### config.mk
export PLATFORM = ihp-sg13g2
export DESIGN_NAME = dcache_line_master
export DESIGN_NICKNAME = d
export VERILOG_FILES = /design/src/rtl/dcache_line_master_pkg.sv /design/src/rtl/dcache_line_master_timer.sv /design/src/rtl/dcache_line_master.sv
export SDC_FILE = /design/constraint.sdc
export NUM_CORES = 1
export LEC_CHECK = 0
export ABC_AREA = 1
export BUFFER_PORTS_ARGS = -buffer_cell sg13g2_buf_2
export CAP_MARGIN = 15
export CELL_PAD_IN_SITES_DETAIL_PLACEMENT = 2
export CELL_PAD_IN_SITES_GLOBAL_PLACEMENT = 2
export CORE_MARGIN = 20
export CORE_UTILIZATION = 34
export CTS_BUF_LIST = sg13g2_buf_4
export CTS_CLUSTER_DIAMETER = 80
export DETAILED_ROUTE_END_ITERATION = 10
export PLACE_DENSITY_LB_ADDON = 0.1
export SYNTH_ARGS = -nofsm -noshare
export SYNTH_HDL_FRONTEND = slang
export SYNTH_SLANG_ARGS = --single-unit
### constraint.sdc
create_clock -name clk -period 3.2 [get_ports clk]
set_input_delay 0.32 -clock clk [delete_from_list [all_inputs] [get_ports clk]]
set_output_delay 0.32 -clock clk [all_outputs]
set_load 0.005 [all_outputs]
### src/rtl/dcache_line_master_pkg.sv
// Shared types for the L1 data-cache line master: command opcodes, FSM states
// and response error codes.
package dcache_line_master_pkg;

    typedef enum logic [1:0] {
        OP_REFILL    = 2'd0,
        OP_WB        = 2'd1,
        OP_WB_REFILL = 2'd2,
        OP_RSVD      = 2'd3
    } op_t;

    typedef enum logic [2:0] {
        ST_IDLE   = 3'd0,
        ST_W_REQ  = 3'd1,
        ST_W_WAIT = 3'd2,
        ST_R_REQ  = 3'd3,
        ST_R_WAIT = 3'd4,
        ST_RESP   = 3'd5
    } state_t;

    typedef enum logic [1:0] {
        RESP_OK      = 2'd0,
        RESP_BUS     = 2'd1,
        RESP_TIMEOUT = 2'd2,
        RESP_BADOP   = 2'd3
    } resp_err_t;

    localparam int LINE_BYTES  = 16;
    localparam int LINE_OFFSET = 4;

    // Number of byte-offset address bits inside one line of the given width.
    function automatic int line_offset_bits(input int line_width);
        return $clog2(line_width / 8);
    endfunction

endpackage

### src/rtl/dcache_line_master_timer.sv
// Reply watchdog: counts wait cycles and flags the terminal count.
module mem_reply_timer #(
    parameter int TIMEOUT_CYCLES = 64
) (
    input  logic clk,
    input  logic rst,
    input  logic clr,
    input  logic en,
    output logic expired
);

    localparam int CW = (TIMEOUT_CYCLES > 1) ? $clog2(TIMEOUT_CYCLES) : 1;
    localparam logic [CW-1:0] TERMINAL = CW'(TIMEOUT_CYCLES - 1);

    logic [CW-1:0] count_r;

    // Wait-cycle counter; saturates at the terminal count.
    always_ff @(posedge clk) begin
        if (rst) begin
            count_r <= {CW{1'b0}};
        end else if (clr) begin
            count_r <= {CW{1'b0}};
        end else if (en && (count_r != TERMINAL)) begin
            count_r <= count_r + {{(CW-1){1'b0}}, 1'b1};
        end else begin
            count_r <= count_r;
        end
    end

    assign expired = en && (count_r == TERMINAL);

endmodule

### src/rtl/dcache_line_master.sv
// Mem_ift line master: runs one refill / writeback / writeback-then-refill
// command at a time and returns a single response to the cache controller.
module dcache_line_master
    import dcache_line_master_pkg::*;
#(
    parameter int ADDR_WIDTH     = 32,
    parameter int LINE_WIDTH     = 128,
    parameter int TIMEOUT_CYCLES = 64
) (
    input  logic                  clk,
    input  logic                  rst,
    input  logic                  cmd_valid,
    output logic                  cmd_ready,
    input  logic [1:0]            cmd_op,
    input  logic [ADDR_WIDTH-1:0] cmd_addr,
    input  logic [ADDR_WIDTH-1:0] cmd_victim_addr,
    input  logic [LINE_WIDTH-1:0] cmd_wdata,
    output logic                  resp_valid,
    input  logic                  resp_ready,
    output logic [LINE_WIDTH-1:0] resp_rdata,
    output logic [1:0]            resp_err,
    output logic                  r_request_valid,
    input  logic                  r_request_ready,
    output logic [ADDR_WIDTH-1:0] raddr,
    input  logic                  r_reply_valid,
    input  logic [LINE_WIDTH-1:0] rdata,
    input  logic [1:0]            rresp,
    output logic                  w_request_valid,
    input  logic                  w_request_ready,
    output logic [ADDR_WIDTH-1:0] waddr,
    output logic [LINE_WIDTH-1:0] wdata,
    input  logic                  w_reply_valid,
    input  logic [1:0]            bresp
);

    localparam int OFF_BITS = line_offset_bits(LINE_WIDTH);
    localparam logic [ADDR_WIDTH-1:0] OFF_MASK =
        ~((ADDR_WIDTH'(1) << OFF_BITS) - ADDR_WIDTH'(1));

    state_t state_r;
    op_t    op_r;
    logic   timer_clr_s;
    logic   timer_en_s;
    logic   timer_expired_s;

    // Timer restarts on each request handshake, so it only spans the wait state.
    assign timer_clr_s = ((state_r == ST_W_REQ) && w_request_valid && w_request_ready) ||
                         ((state_r == ST_R_REQ) && r_request_valid && r_request_ready);
    assign timer_en_s  = (state_r == ST_W_WAIT) || (state_r == ST_R_WAIT);
    assign cmd_ready   = (state_r == ST_IDLE) && !rst;

    mem_reply_timer #(
        .TIMEOUT_CYCLES (TIMEOUT_CYCLES)
    ) u_timer (
        .clk     (clk),
        .rst     (rst),
        .clr     (timer_clr_s),
        .en      (timer_en_s),
        .expired (timer_expired_s)
    );

    // Command sequencer with registered bus and response outputs.
    always_ff @(posedge clk) begin
        if (rst) begin
            state_r         <= ST_IDLE;
            op_r            <= OP_REFILL;
            raddr           <= {ADDR_WIDTH{1'b0}};
            waddr           <= {ADDR_WIDTH{1'b0}};
            wdata           <= {LINE_WIDTH{1'b0}};
            r_request_valid <= 1'b0;
            w_request_valid <= 1'b0;
            resp_valid      <= 1'b0;
            resp_rdata      <= {LINE_WIDTH{1'b0}};
            resp_err        <= RESP_OK;
        end else begin
            case (state_r)
                ST_IDLE: begin
                    if (cmd_valid) begin
                        op_r       <= op_t'(cmd_op);
                        resp_rdata <= {LINE_WIDTH{1'b0}};
                        resp_err   <= RESP_OK;
                        case (op_t'(cmd_op))
                            OP_REFILL: begin
                                raddr           <= cmd_addr & OFF_MASK;
                                waddr           <= cmd_victim_addr & OFF_MASK;
                                wdata           <= cmd_wdata;
                                r_request_valid <= 1'b1;
                                state_r         <= ST_R_REQ;
                            end
                            OP_WB, OP_WB_REFILL: begin
                                raddr           <= cmd_addr & OFF_MASK;
                                waddr           <= cmd_victim_addr & OFF_MASK;
                                wdata           <= cmd_wdata;
                                w_request_valid <= 1'b1;
                                state_r         <= ST_W_REQ;
                            end
                            default: begin
                                resp_err   <= RESP_BADOP;
                                resp_valid <= 1'b1;
                                state_r    <= ST_RESP;
                            end
                        endcase
                    end
                end
                ST_W_REQ: begin
                    // Slave re-accepts a held request, so valid drops right after the handshake.
                    if (w_request_ready) begin
                        w_request_valid <= 1'b0;
                        state_r         <= ST_W_WAIT;
                    end
                end
                ST_W_WAIT: begin
                    if (w_reply_valid) begin
                        if (bresp != 2'b00) begin
                            resp_err   <= RESP_BUS;
                            resp_valid <= 1'b1;
                            state_r    <= ST_RESP;
                        end else if (op_r == OP_WB) begin
                            resp_err   <= RESP_OK;
                            resp_valid <= 1'b1;
                            state_r    <= ST_RESP;
                        end else begin
                            r_request_valid <= 1'b1;
                            state_r         <= ST_R_REQ;
                        end
                    end else if (timer_expired_s) begin
                        resp_err   <= RESP_TIMEOUT;
                        resp_rdata <= {LINE_WIDTH{1'b0}};
                        resp_valid <= 1'b1;
                        state_r    <= ST_RESP;
                    end
                end
                ST_R_REQ: begin
                    if (r_request_ready) begin
                        r_request_valid <= 1'b0;
                        state_r         <= ST_R_WAIT;
                    end
                end
                ST_R_WAIT: begin
                    // A reply on the terminal-count cycle beats the timeout.
                    if (r_reply_valid) begin
                        resp_rdata <= rdata;
                        resp_err   <= (rresp != 2'b00) ? RESP_BUS : RESP_OK;
                        resp_valid <= 1'b1;
                        state_r    <= ST_RESP;
                    end else if (timer_expired_s) begin
                        resp_err   <= RESP_TIMEOUT;
                        resp_rdata <= {LINE_WIDTH{1'b0}};
                        resp_valid <= 1'b1;
                        state_r    <= ST_RESP;
                    end
                end
                ST_RESP: begin
                    if (resp_ready) begin
                        resp_valid <= 1'b0;
                        state_r    <= ST_IDLE;
                    end
                end
                default: begin
                    r_request_valid <= 1'b0;
                    w_request_valid <= 1'b0;
                    resp_valid      <= 1'b0;
                    state_r         <= ST_IDLE;
                end
            endcase
        end
    end

endmodule

==> impl_metrics.yaml, run 1 <==
run_status:
  status: "complete, no violations"
detailed_routing:
  drt_iter0_drc: 448
  ant_nets: 0
  dr.pass1.iters: 4
  detail_route.vias_per_cell: 5.02
  finalWirelength_mm: 84.2
  dr_total_vias: 13439
  drt_drc_violations_left: 0
  wl_per_cell_um: 31.5
timing:
  fmax_ghz: 0.481
  finalHoldViolCount: 0
  tns_ns: 0
  finClkSkew_ns: 0.0214
  drv_fanout: 0
  drv_slew: 0
  relSlewSlack_pct: 89.4
  rsz0062_at_grt: "false"
  worst_slew_pin_slew_ns: 0.265
  fin_crit_ns: 2.08
  setup_violations: 0
  fin_crit_sh_pct: 65.0
worst_setup_path:
  cp_max_fo: 8
  cp-end-kind: "flip-flop"
  path_class: "reg2reg"
  cp.required_ns: 3.50
  critPathArrivalTime_ns: 2.38
  worstSetupStartpointType: "flip-flop"
global_routing:
  antenna_found_initial: 0
  grt_max_degree: 9
  grt_usage_pct: 10.0
  grt_overflow: 0
  grt_pass1_wl_mm: 117
  first_global_vias: 14753
run:
  maxCapViolCount: 0
pwr:
  p_comb_share_pct: 23.4
  leakage_nw: 2750
  switching_share_pct: 26.0
  p_seq_share_pct: 61.6
  clkPwrFrac_pct: 15.0
  internal-power_mw: 8.21
  p_per_area_nw_per_um2: 305
  max-vdd-ir-drop_mv: 9.02
  p_sw_mw: 2.89
logic_synthesis:
  yosysWarningCount: 1
  synth_area_um2: 27200
  syn-mean-instance-area_um2: 17.6
  yosysTopAreaCell: "dfrbpq_1"
  yosys_most_used_dff: "dfrbpq_1"
  synth_common_cells: "dfrbpq_1 (328), a21oi_1 (304), inv_1 (211)"
  synthTopCellsByArea: "dfrbpq_1 (59%), a21oi_1 (10%), o21ai_1 (6.5%), nand2_2 (4.8%), nand2_1 (4.6%)"
  yosysMostFrequentCell: "dfrbpq_1"
  synthCells: 1545
  yosys.cell_types.count: 23
  yosys.area.top_type_share_pct: 59.1
  ys_ff_latch: 328
  ys_seq_area_share_pct: 59.1
cts:
  tritoncts: "done"
  clock_latency_ns: 0.44
  numCtsBuffers: 52
  hold_buffers: 0
  clockBufferDepth: 3
  post-cts-setup-buffers: 0
  cts-root-buf: "buf_4"
  cts.reportedPaths.clkPinSlew_ns: 0.06
  cts_sinks: 328
  ctsHtreeMaxLevel: 3
  cts_resized: 0
die:
  n_tap_cell: 0
  floorplan.initialDensity_pct: 34.4
  fp.dieH_um: 323
  row_count: 74
  ios: 660
  core-area_um2: 78900
  die_w_um: 323
  die_area_um2: 104000
placed_design:
  portBuffers: 643
  gp_congestion: 0.612
  placed_cells: 2559
  dp_hpwl_mm: 70.6
hold_path:
  holdCritPathClass: "in2reg"
final_layout:
  final_cells: 2675
  final_net_count: 2998
  final_layout_size_suffix_gt1_share_pct: 32.0
  area_delta_synth_final_pct: 33.8
  n_antenna_cell: 0
-- cells by family (layout without fill, tap and decap cells) --
group           count (synthesis)  after routing  share of synthesized area [%]
flops                         328            328                           59.1
simple gates                  362            362                           11.5
xor+xnor                        2              2                          0.107
buf+inv                       330           1126                           11.4
compound gates                521            521                           17.8
other cells                     2            336                         0.0534
-- cell usage in the layout, fill, tap and decap left out --
cell and count:
inv_2 4, tiehi 328, nor2b_1 4, dfrbpq_1 328, buf_4 58, nor2_1 36
inv_4 3, inv_1 214, nand3_1 9, nand2_1 171, a21oi_1 304, buf_1 151
xnor2_1 2, dlygate4sd3_1 51, o21ai_1 194, buf_2 645, and2_1 1, tielo 8
nand2_2 120, a21oi_2 23, nand2b_1 8, nor3_1 9, nor2_2 4
-- power groups by stage --
stage / Clock (mW) / Combinational (mW) / Sequential [mW]
global placement: 0 / 2.53 / 6.90
CTS: 1.72 / 2.60 / 6.84
finish: 1.67 / 2.60 / 6.84
global route: 1.87 / 2.90 / 6.88
detailed placement: 0 / 2.59 / 6.93
floorplan: 0 / 1.95 / 6.90
-- registers in the layout, indices dropped and copies added, names as in the netlist --
name	flops
wdata	128
resp_err	2
w_request_valid	1
resp_rdata	128
r_request_valid	1
raddr	28
op_r	2
state_r	3
u_timer.count_r	6
waddr	28
resp_valid	1
-- final cells by class --
cell class | instances | area (µm²)
Fill cell | 5349 | 42600
Sequential cell | 328 | 16100
Multi-Input combinational cell | 885 | 8010
Timing Repair Buffer | 848 | 7790
Tie cell | 336 | 2440
Inverter | 213 | 1170
Clock buffer | 57 | 827
Clock inverter | 8 | 59.9
-- per-stage QoR --
stage | instance area, µm² | power (mW) | utilization (%) | setup WS, ns | hold slack [ns]
final | 36400 | 11.1 | 46.1 | 1.12 | 0.0617
after global routing | 36400 | 11.7 | 46.1 | 0.897 | -0.00250
after CTS | 35500 | 11.2 | 45.0 | 1.08 | 0.00402
after detailed placement | 34600 | 9.52 | 43.9 | 1.10 | 0.277
after global placement | 34600 | 9.43 | 43.9 | 1.19 | 0.274
after floorplan | 29600 | 8.85 | - | 2.00 | 0.273
-- per-layer routing --
metal	share of wire (%)	global-route usage, %	wire (µm)
Metal5	0.0083	0	7
Metal4	1.3	0	1130
Metal2	52	23.7	44000
Metal3	46	17.1	39100
-- worst paths after layout --
kind | startpoint | cells after the start | slack [ns] | end
worst max register to register | state_r[1] | 13 | 1.12 | resp_rdata[67]
worst max-delay path | state_r[1] | 13 | 1.12 | resp_rdata[67]
worst min-delay path | rdata[58] | 3 | 0.06 | resp_rdata[58]
worst min register to register | wdata[33] | 2 | 0.29 | wdata[33]
-- critical path, stage by stage, from the launching register on --
cell	delay, ns
dfrbpq_1	0.26
nor2_2	0.16
nand2_2	0.11
buf_1	0.17
nor2_2	0.13
inv_4	0.05
nand2_2	0.03
nor2_1	0.05
nand2_2	0.11
buf_1	0.21
buf_2	0.22
buf_1	0.25
nand2_2	0.09
a21oi_1	0.10
No activity file was read; power rests on OpenSTA's default activity.
==> run 2, diff against run 1 <==
--- a/config.mk
+++ b/config.mk
@@ -11,7 +11,7 @@
 export CELL_PAD_IN_SITES_DETAIL_PLACEMENT = 2
 export CELL_PAD_IN_SITES_GLOBAL_PLACEMENT = 2
 export CORE_MARGIN = 20
-export CORE_UTILIZATION = 34
+export CORE_UTILIZATION = 29
 export CTS_BUF_LIST = sg13g2_buf_4
 export CTS_CLUSTER_DIAMETER = 80
 export DETAILED_ROUTE_END_ITERATION = 10
==> constraint.sdc (replaced) <==
create_clock -name clk -period 1.9 [get_ports clk]
set_input_delay 0.19 -clock clk [delete_from_list [all_inputs] [get_ports clk]]
set_output_delay 0.19 -clock clk [all_outputs]
set_load 0.005 [all_outputs]
==> impl_metrics.yaml, run 2 (same netlist as run 1, synthesis figures left out) <==
worst_setup_path:
  timing.critical_path.max_delay_family: "simple AND/OR/NAND/NOR gates"
  r2r_end: "resp_rdata[43]"
  cp_slowest_stage_delay_ns: 0.26
  reg2regPathDepth: 13
  critPathArrivalTime_ns: 2.02
  cp_max_fo: 8
  cp.required_ns: 2.21
  reg2reg_setup_slack_ns: 0.19
  path_cells: "nor2_2 -> buf_8 -> nand2_2 -> inv_1 -> nand2b_1 -> nand2_1 -> nand2_1 -> nand2_2 -> buf_8 -> buf_2 -> buf_2 -> nand2_2 -> a21oi_1"
  cp.depth: 13
  path_class: "reg2reg"
  crit_path_top_delay_cell: "dfrbpq_1"
  cp-end-kind: "flip-flop"
  r2r_start: "state_r[1]"
  path_common_cell: "nand2_2"
  critPathBufInv: 5
  worstSetupStartpointType: "flip-flop"
detailed_routing:
  drt_drc_violations_left: 0
  dr.pass1.iters: 5
  ant_nets: 0
  wl_per_cell_um: 33.5
  dr_total_vias: 15165
  route.metal4.wl_mm: 1.63
  detail_route.vias_per_cell: 5.10
  wl_metal2_mm: 53.2
  finalWirelength_mm: 99.8
  drt_iter0_drc: 752
  top_layer_used: "Metal5"
  route.metal3.wl_mm: 44.9
die:
  core-area_um2: 92500
  floorplan.initialDensity_pct: 29.4
  row_count: 80
  fp.dieH_um: 346
  die_w_um: 346
  n_tap_cell: 0
  ios: 660
  die_area_um2: 120000
hold_path:
  min_path_cells: 5
  hold_start: "r_reply_valid"
  holdCritPathClass: "in2reg"
  whs_endpoint: "resp_err[1]"
cts:
  clockBufferDepth: 3
  clock_latency_ns: 0.48
  numCtsBuffers: 53
  tritoncts: "done"
  cts-root-buf: "buf_4"
  ctsHtreeMaxLevel: 3
  cts_sinks: 328
  cts.reportedPaths.clkPinSlew_ns: 0.06
placed_design:
  gp_congestion: 0.632
  pre_cts_slack_ns: 0.0424
  portBuffers: 643
  placed_cell_area_um2: 35000
  dp_hpwl_mm: 72.8
  placed_cells: 2587
timing:
  finalWorstSetupSlack_ns: 0.189
  rsz0062_at_grt: "false"
  worst_slew_pin_slew_ns: 0.277
  finalHoldViolCount: 0
  relSlewSlack_pct: 89.0
  fin_crit_ns: 1.71
  tns_ns: 0
  finClkSkew_ns: 0.0308
  setup_violations: 0
  fmax_ghz: 0.584
  drv_slew: 0
  timing.hold.ws_ns: 0.0800
  drv_fanout: 0
  fin_crit_sh_pct: 90.1
final_layout:
  area_delta_synth_final_pct: 51.2
  final_layout_size_suffix_gt1_share_pct: 29.8
  finalInstanceArea_um2: 41100
  post-route-util_pct: 44.5
  final_net_count: 3293
  largestRegisters: "resp_rdata x128, wdata x128"
  final_cells: 2975
  n_antenna_cell: 0
  mostFrequentLayoutCell: "buf_2"
  layout_common_cells: "buf_2 (664), dfrbpq_1 (328), tiehi (328)"
run_status:
  status: "complete, no violations"
global_routing:
  grt_usage_pct: 10.5
  antenna_found_initial: 1
  grt_max_degree: 9
  first_global_vias: 16899
  grt_pass1_wl_mm: 142
  grt_overflow: 0
pwr:
  p_per_area_nw_per_um2: 478
  leakage_nw: 3410
  p_total_mw: 19.7
  max-vdd-ir-drop_mv: 8.94
run:
  maxCapViolCount: 0
-- run 2: worst max-delay path by stage --
stage                           from        endpoint
after floorplan           state_r[1]  resp_rdata[19]
after global placement    state_r[1]  resp_rdata[88]
after detailed placement  state_r[1]   resp_rdata[6]
after CTS                 state_r[1]   resp_rdata[6]
after global routing      state_r[2]   resp_rdata[9]
final                     state_r[1]  resp_rdata[43]
-- run 2: metal layers --
| metal | up-vias | track usage (%) |
|---|---|---|
| Metal5 | - | 0 |
| Metal4 | 6 | 0.165 |
| Metal3 | 192 | 16.9 |
| Metal2 | 7230 | 26.0 |
| Metal1 | 7737 | - |
-- run 2: area by class of cell --
type / instances / area, µm²
Tie cell: 336 / 2440
Sequential cell: 328 / 16100
Clock inverter: 14 / 96.2
Clock buffer: 57 / 827
Multi-Input combinational cell: 885 / 8010
Inverter: 213 / 1170
Timing Repair Buffer: 1142 / 12500
Fill cell: 6120 / 51400
-- run 2: worst reg2reg max path, stage by stage, from the launching register on --
cell and delay (ns):
dfrbpq_1 0.26, nor2_2 0.12, buf_8 0.10, nand2_2 0.06, inv_1 0.06, nand2b_1 0.08, nand2_1 0.05, nand2_1 0.07
nand2_2 0.14, buf_8 0.12, buf_2 0.13, buf_2 0.17, nand2_2 0.07, a21oi_1 0.12
-- run 2: where the power goes --
group,internal (mW),switching [mW]
sequential,11.1,0.487
clock,1.14,1.74
combinational,2.16,3.05
total,14.4,5.28
-- run 2: what timing repair did --
action                                  CTS  global route
setup buffers                             0             1
endpoints found under the hold margin   314             4
gates resized for setup                   0             1
hold buffers                            314             2
endpoints found under the setup margin    0            22
==> run 3, diff against run 2 <==
--- a/config.mk
+++ b/config.mk
@@ -10,7 +10,6 @@
 export CAP_MARGIN = 15
 export CELL_PAD_IN_SITES_DETAIL_PLACEMENT = 2
 export CELL_PAD_IN_SITES_GLOBAL_PLACEMENT = 2
-export CORE_MARGIN = 20
 export CORE_UTILIZATION = 29
 export CTS_BUF_LIST = sg13g2_buf_4
 export CTS_CLUSTER_DIAMETER = 80
==> constraint.sdc (replaced) <==
create_clock -name clk -period 1.9 [get_ports clk]
set_input_delay 0 -clock clk [delete_from_list [all_inputs] [get_ports clk]]
set_output_delay 0 -clock clk [all_outputs]
set_load 0.005 [all_outputs]
==> impl_metrics.yaml, run 3 (same netlist as run 1, synthesis figures left out) <==
run_status:
  status: "complete, no violations"
pwr:
  max-vdd-ir-drop_mv: 14.6
  p_total_mw: 19.6
  p_sw_mw: 5.19
  leakage_nw: 3390
  p_comb_share_pct: 26.6
  p_seq_share_pct: 59.0
  clkPwrFrac_pct: 14.4
  switching_share_pct: 26.5
  internal-power_mw: 14.4
  p_per_area_nw_per_um2: 472
timing:
  fmax_ghz: 0.559
  relSlewSlack_pct: 89.4
  finalWorstSetupSlack_ns: 0.110
  tns_ns: 0
  drv_fanout: 0
  fin_crit_sh_pct: 94.2
  finClkSkew_ns: 0.0234
  fin_crit_ns: 1.79
  drv_slew: 0
  setup_violations: 0
  finalHoldViolCount: 0
  worst_slew_pin_slew_ns: 0.266
detailed_routing:
  dr_total_vias: 15004
  drt_iter0_drc: 682
  wl_per_cell_um: 32.1
  dr.pass1.iters: 4
  detail_route.vias_per_cell: 5.00
  finalWirelength_mm: 96.3
  ant_nets: 0
  drt_drc_violations_left: 0
cts:
  clockBufferDepth: 3
  tritoncts: "done"
  clock_latency_ns: 0.46
  cts.reportedPaths.clkPinSlew_ns: 0.06
  numCtsBuffers: 52
  ctsHtreeMaxLevel: 3
  cts_sinks: 328
  cts-root-buf: "buf_4"
placed_design:
  portBuffers: 643
  dp_hpwl_mm: 71.6
  gp_congestion: 0.603
  pre_cts_slack_ns: 0.147
worst_setup_path:
  path_cells: "nor2_2 -> buf_1 -> nand3_1 -> buf_4 -> inv_2 -> buf_1 -> buf_1 -> nand2_1 -> a21oi_2 -> dlygate4sd3_1"
  r2r_start: "state_r[1]"
  worstSetupStartpointType: "flip-flop"
  reg2reg_setup_slack_ns: 0.11
  crit_path_top_delay_cell: "dlygate4sd3_1"
  r2r_end: "resp_rdata[3]"
  critPathArrivalTime_ns: 2.12
  cp.required_ns: 2.23
  cp_max_fo: 8
  reg2regPathDepth: 10
  path_class: "reg2reg"
  cp_slowest_stage_delay_ns: 0.37
  cp-end-kind: "flip-flop"
  path_common_cell: "buf_1"
die:
  floorplan.initialDensity_pct: 29.4
  core-area_um2: 92500
  ios: 660
  die_w_um: 341
  die_area_um2: 116000
  row_count: 80
  fp.dieH_um: 341
  n_tap_cell: 0
hold_path:
  holdCritPathClass: "in2reg"
  whs_endpoint: "r_request_valid"
  hold_start: "bresp[0]"
  min_path_cells: 7
run:
  maxCapViolCount: 0
global_routing:
  grt_max_degree: 9
  grt_overflow: 0
  grt.busiest_layer: "Metal2"
  first_global_vias: 17026
  use_metal3_pct: 17.2
  grt_use_metal2_pct: 25.5
  grt_pass1_wl_mm: 139
  grt_usage_pct: 10.5
  antenna_found_initial: 0
  grtUsagemetal4_pct: 0.247
final_layout:
  final_net_count: 3324
  mostFrequentLayoutCell: "buf_2"
  final_layout_size_suffix_gt1_share_pct: 29.7
  largestRegisters: "resp_rdata x128, wdata x128"
  layout_common_cells: "buf_2 (664), dlygate4sd3_1 (338), dfrbpq_1 (328), tiehi (328), a21oi_1 (304)"
  area_delta_synth_final_pct: 52.6
  n_antenna_cell: 0
==> run 3: changes by cell type in the layout (fill, tap and decap cells not counted) <==
cell and change:
dlygate4sd3_1 +22, buf_1 +10, inv_1 -7, buf_4 +2, buf_8 -2, inv_2 +2, inv_4 -1, nor2b_1 -1
nor2b_2 +1
==> run 3: area by class of cell <==
type	count	area, µm²
Clock buffer	57	827
Clock inverter	8	61.7
Fill cell	6120	51000
Inverter	213	1170
Multi-Input combinational cell	885	8020
Sequential cell	328	16100
Tie cell	336	2440
Timing Repair Buffer	1174	12900
==> run 3: critical path, delay by kind of cell, from the launching register on <==
family / cells / cell delay [ns]
AO/OA/AOI/OAI: 1 / 0.07
buffers and inverters: 6 / 1.02
flip-flops: 1 / 0.27
AND/OR/NAND/NOR: 3 / 0.32
==> run 3: worst max path at each step <==
stage,start,endpoint
detailed placement,state_r[1],wdata[13]
floorplan,state_r[1],resp_rdata[19]
global route,state_r[1],resp_rdata[3]
CTS,state_r[1],resp_rdata[119]
global placement,state_r[1],resp_rdata[90]
finish,state_r[1],resp_rdata[3]
==> run 3: timing repair <==
action	4_1_cts	5_1_grt
endpoints found under the setup margin	0	10
gates resized for setup	0	3
setup buffers	0	11
endpoints found under the hold margin	328	0
hold buffers	338	0
==> run 3: power groups by stage <==
stage / sequential [mW] / clock [mW] / combinational (mW)
3_5_place_dp: 11.7 / 0 / 4.60
4_1_cts: 11.5 / 2.93 / 5.11
2_1_floorplan: 11.6 / 0 / 3.29
3_3_place_gp: 11.6 / 0 / 4.52
5_1_grt: 11.6 / 3.19 / 5.76
6_report: 11.6 / 2.83 / 5.20
==> run 3: per-layer routing <==
layer / vias to the layer above / wire length, µm
Metal3: 166 / 43700
Metal2: 7040 / 51200
Metal1: 7796 / -
Metal4: 2 / 1440
Metal5: - / 21
==> run 3: metrics by stage <==
step	cells	cell area, µm²	utilization, %	hold WS (ns)
3_5_place_dp	2587	35000	37.8	0.186
2_1_floorplan	1879	29600	-	0.0995
4_1_cts	2990	41400	44.8	0.00695
5_1_grt	3001	41500	44.9	0.0288
6_report	3001	41500	44.9	0.0654
3_3_place_gp	2586	35000	37.8	0.181
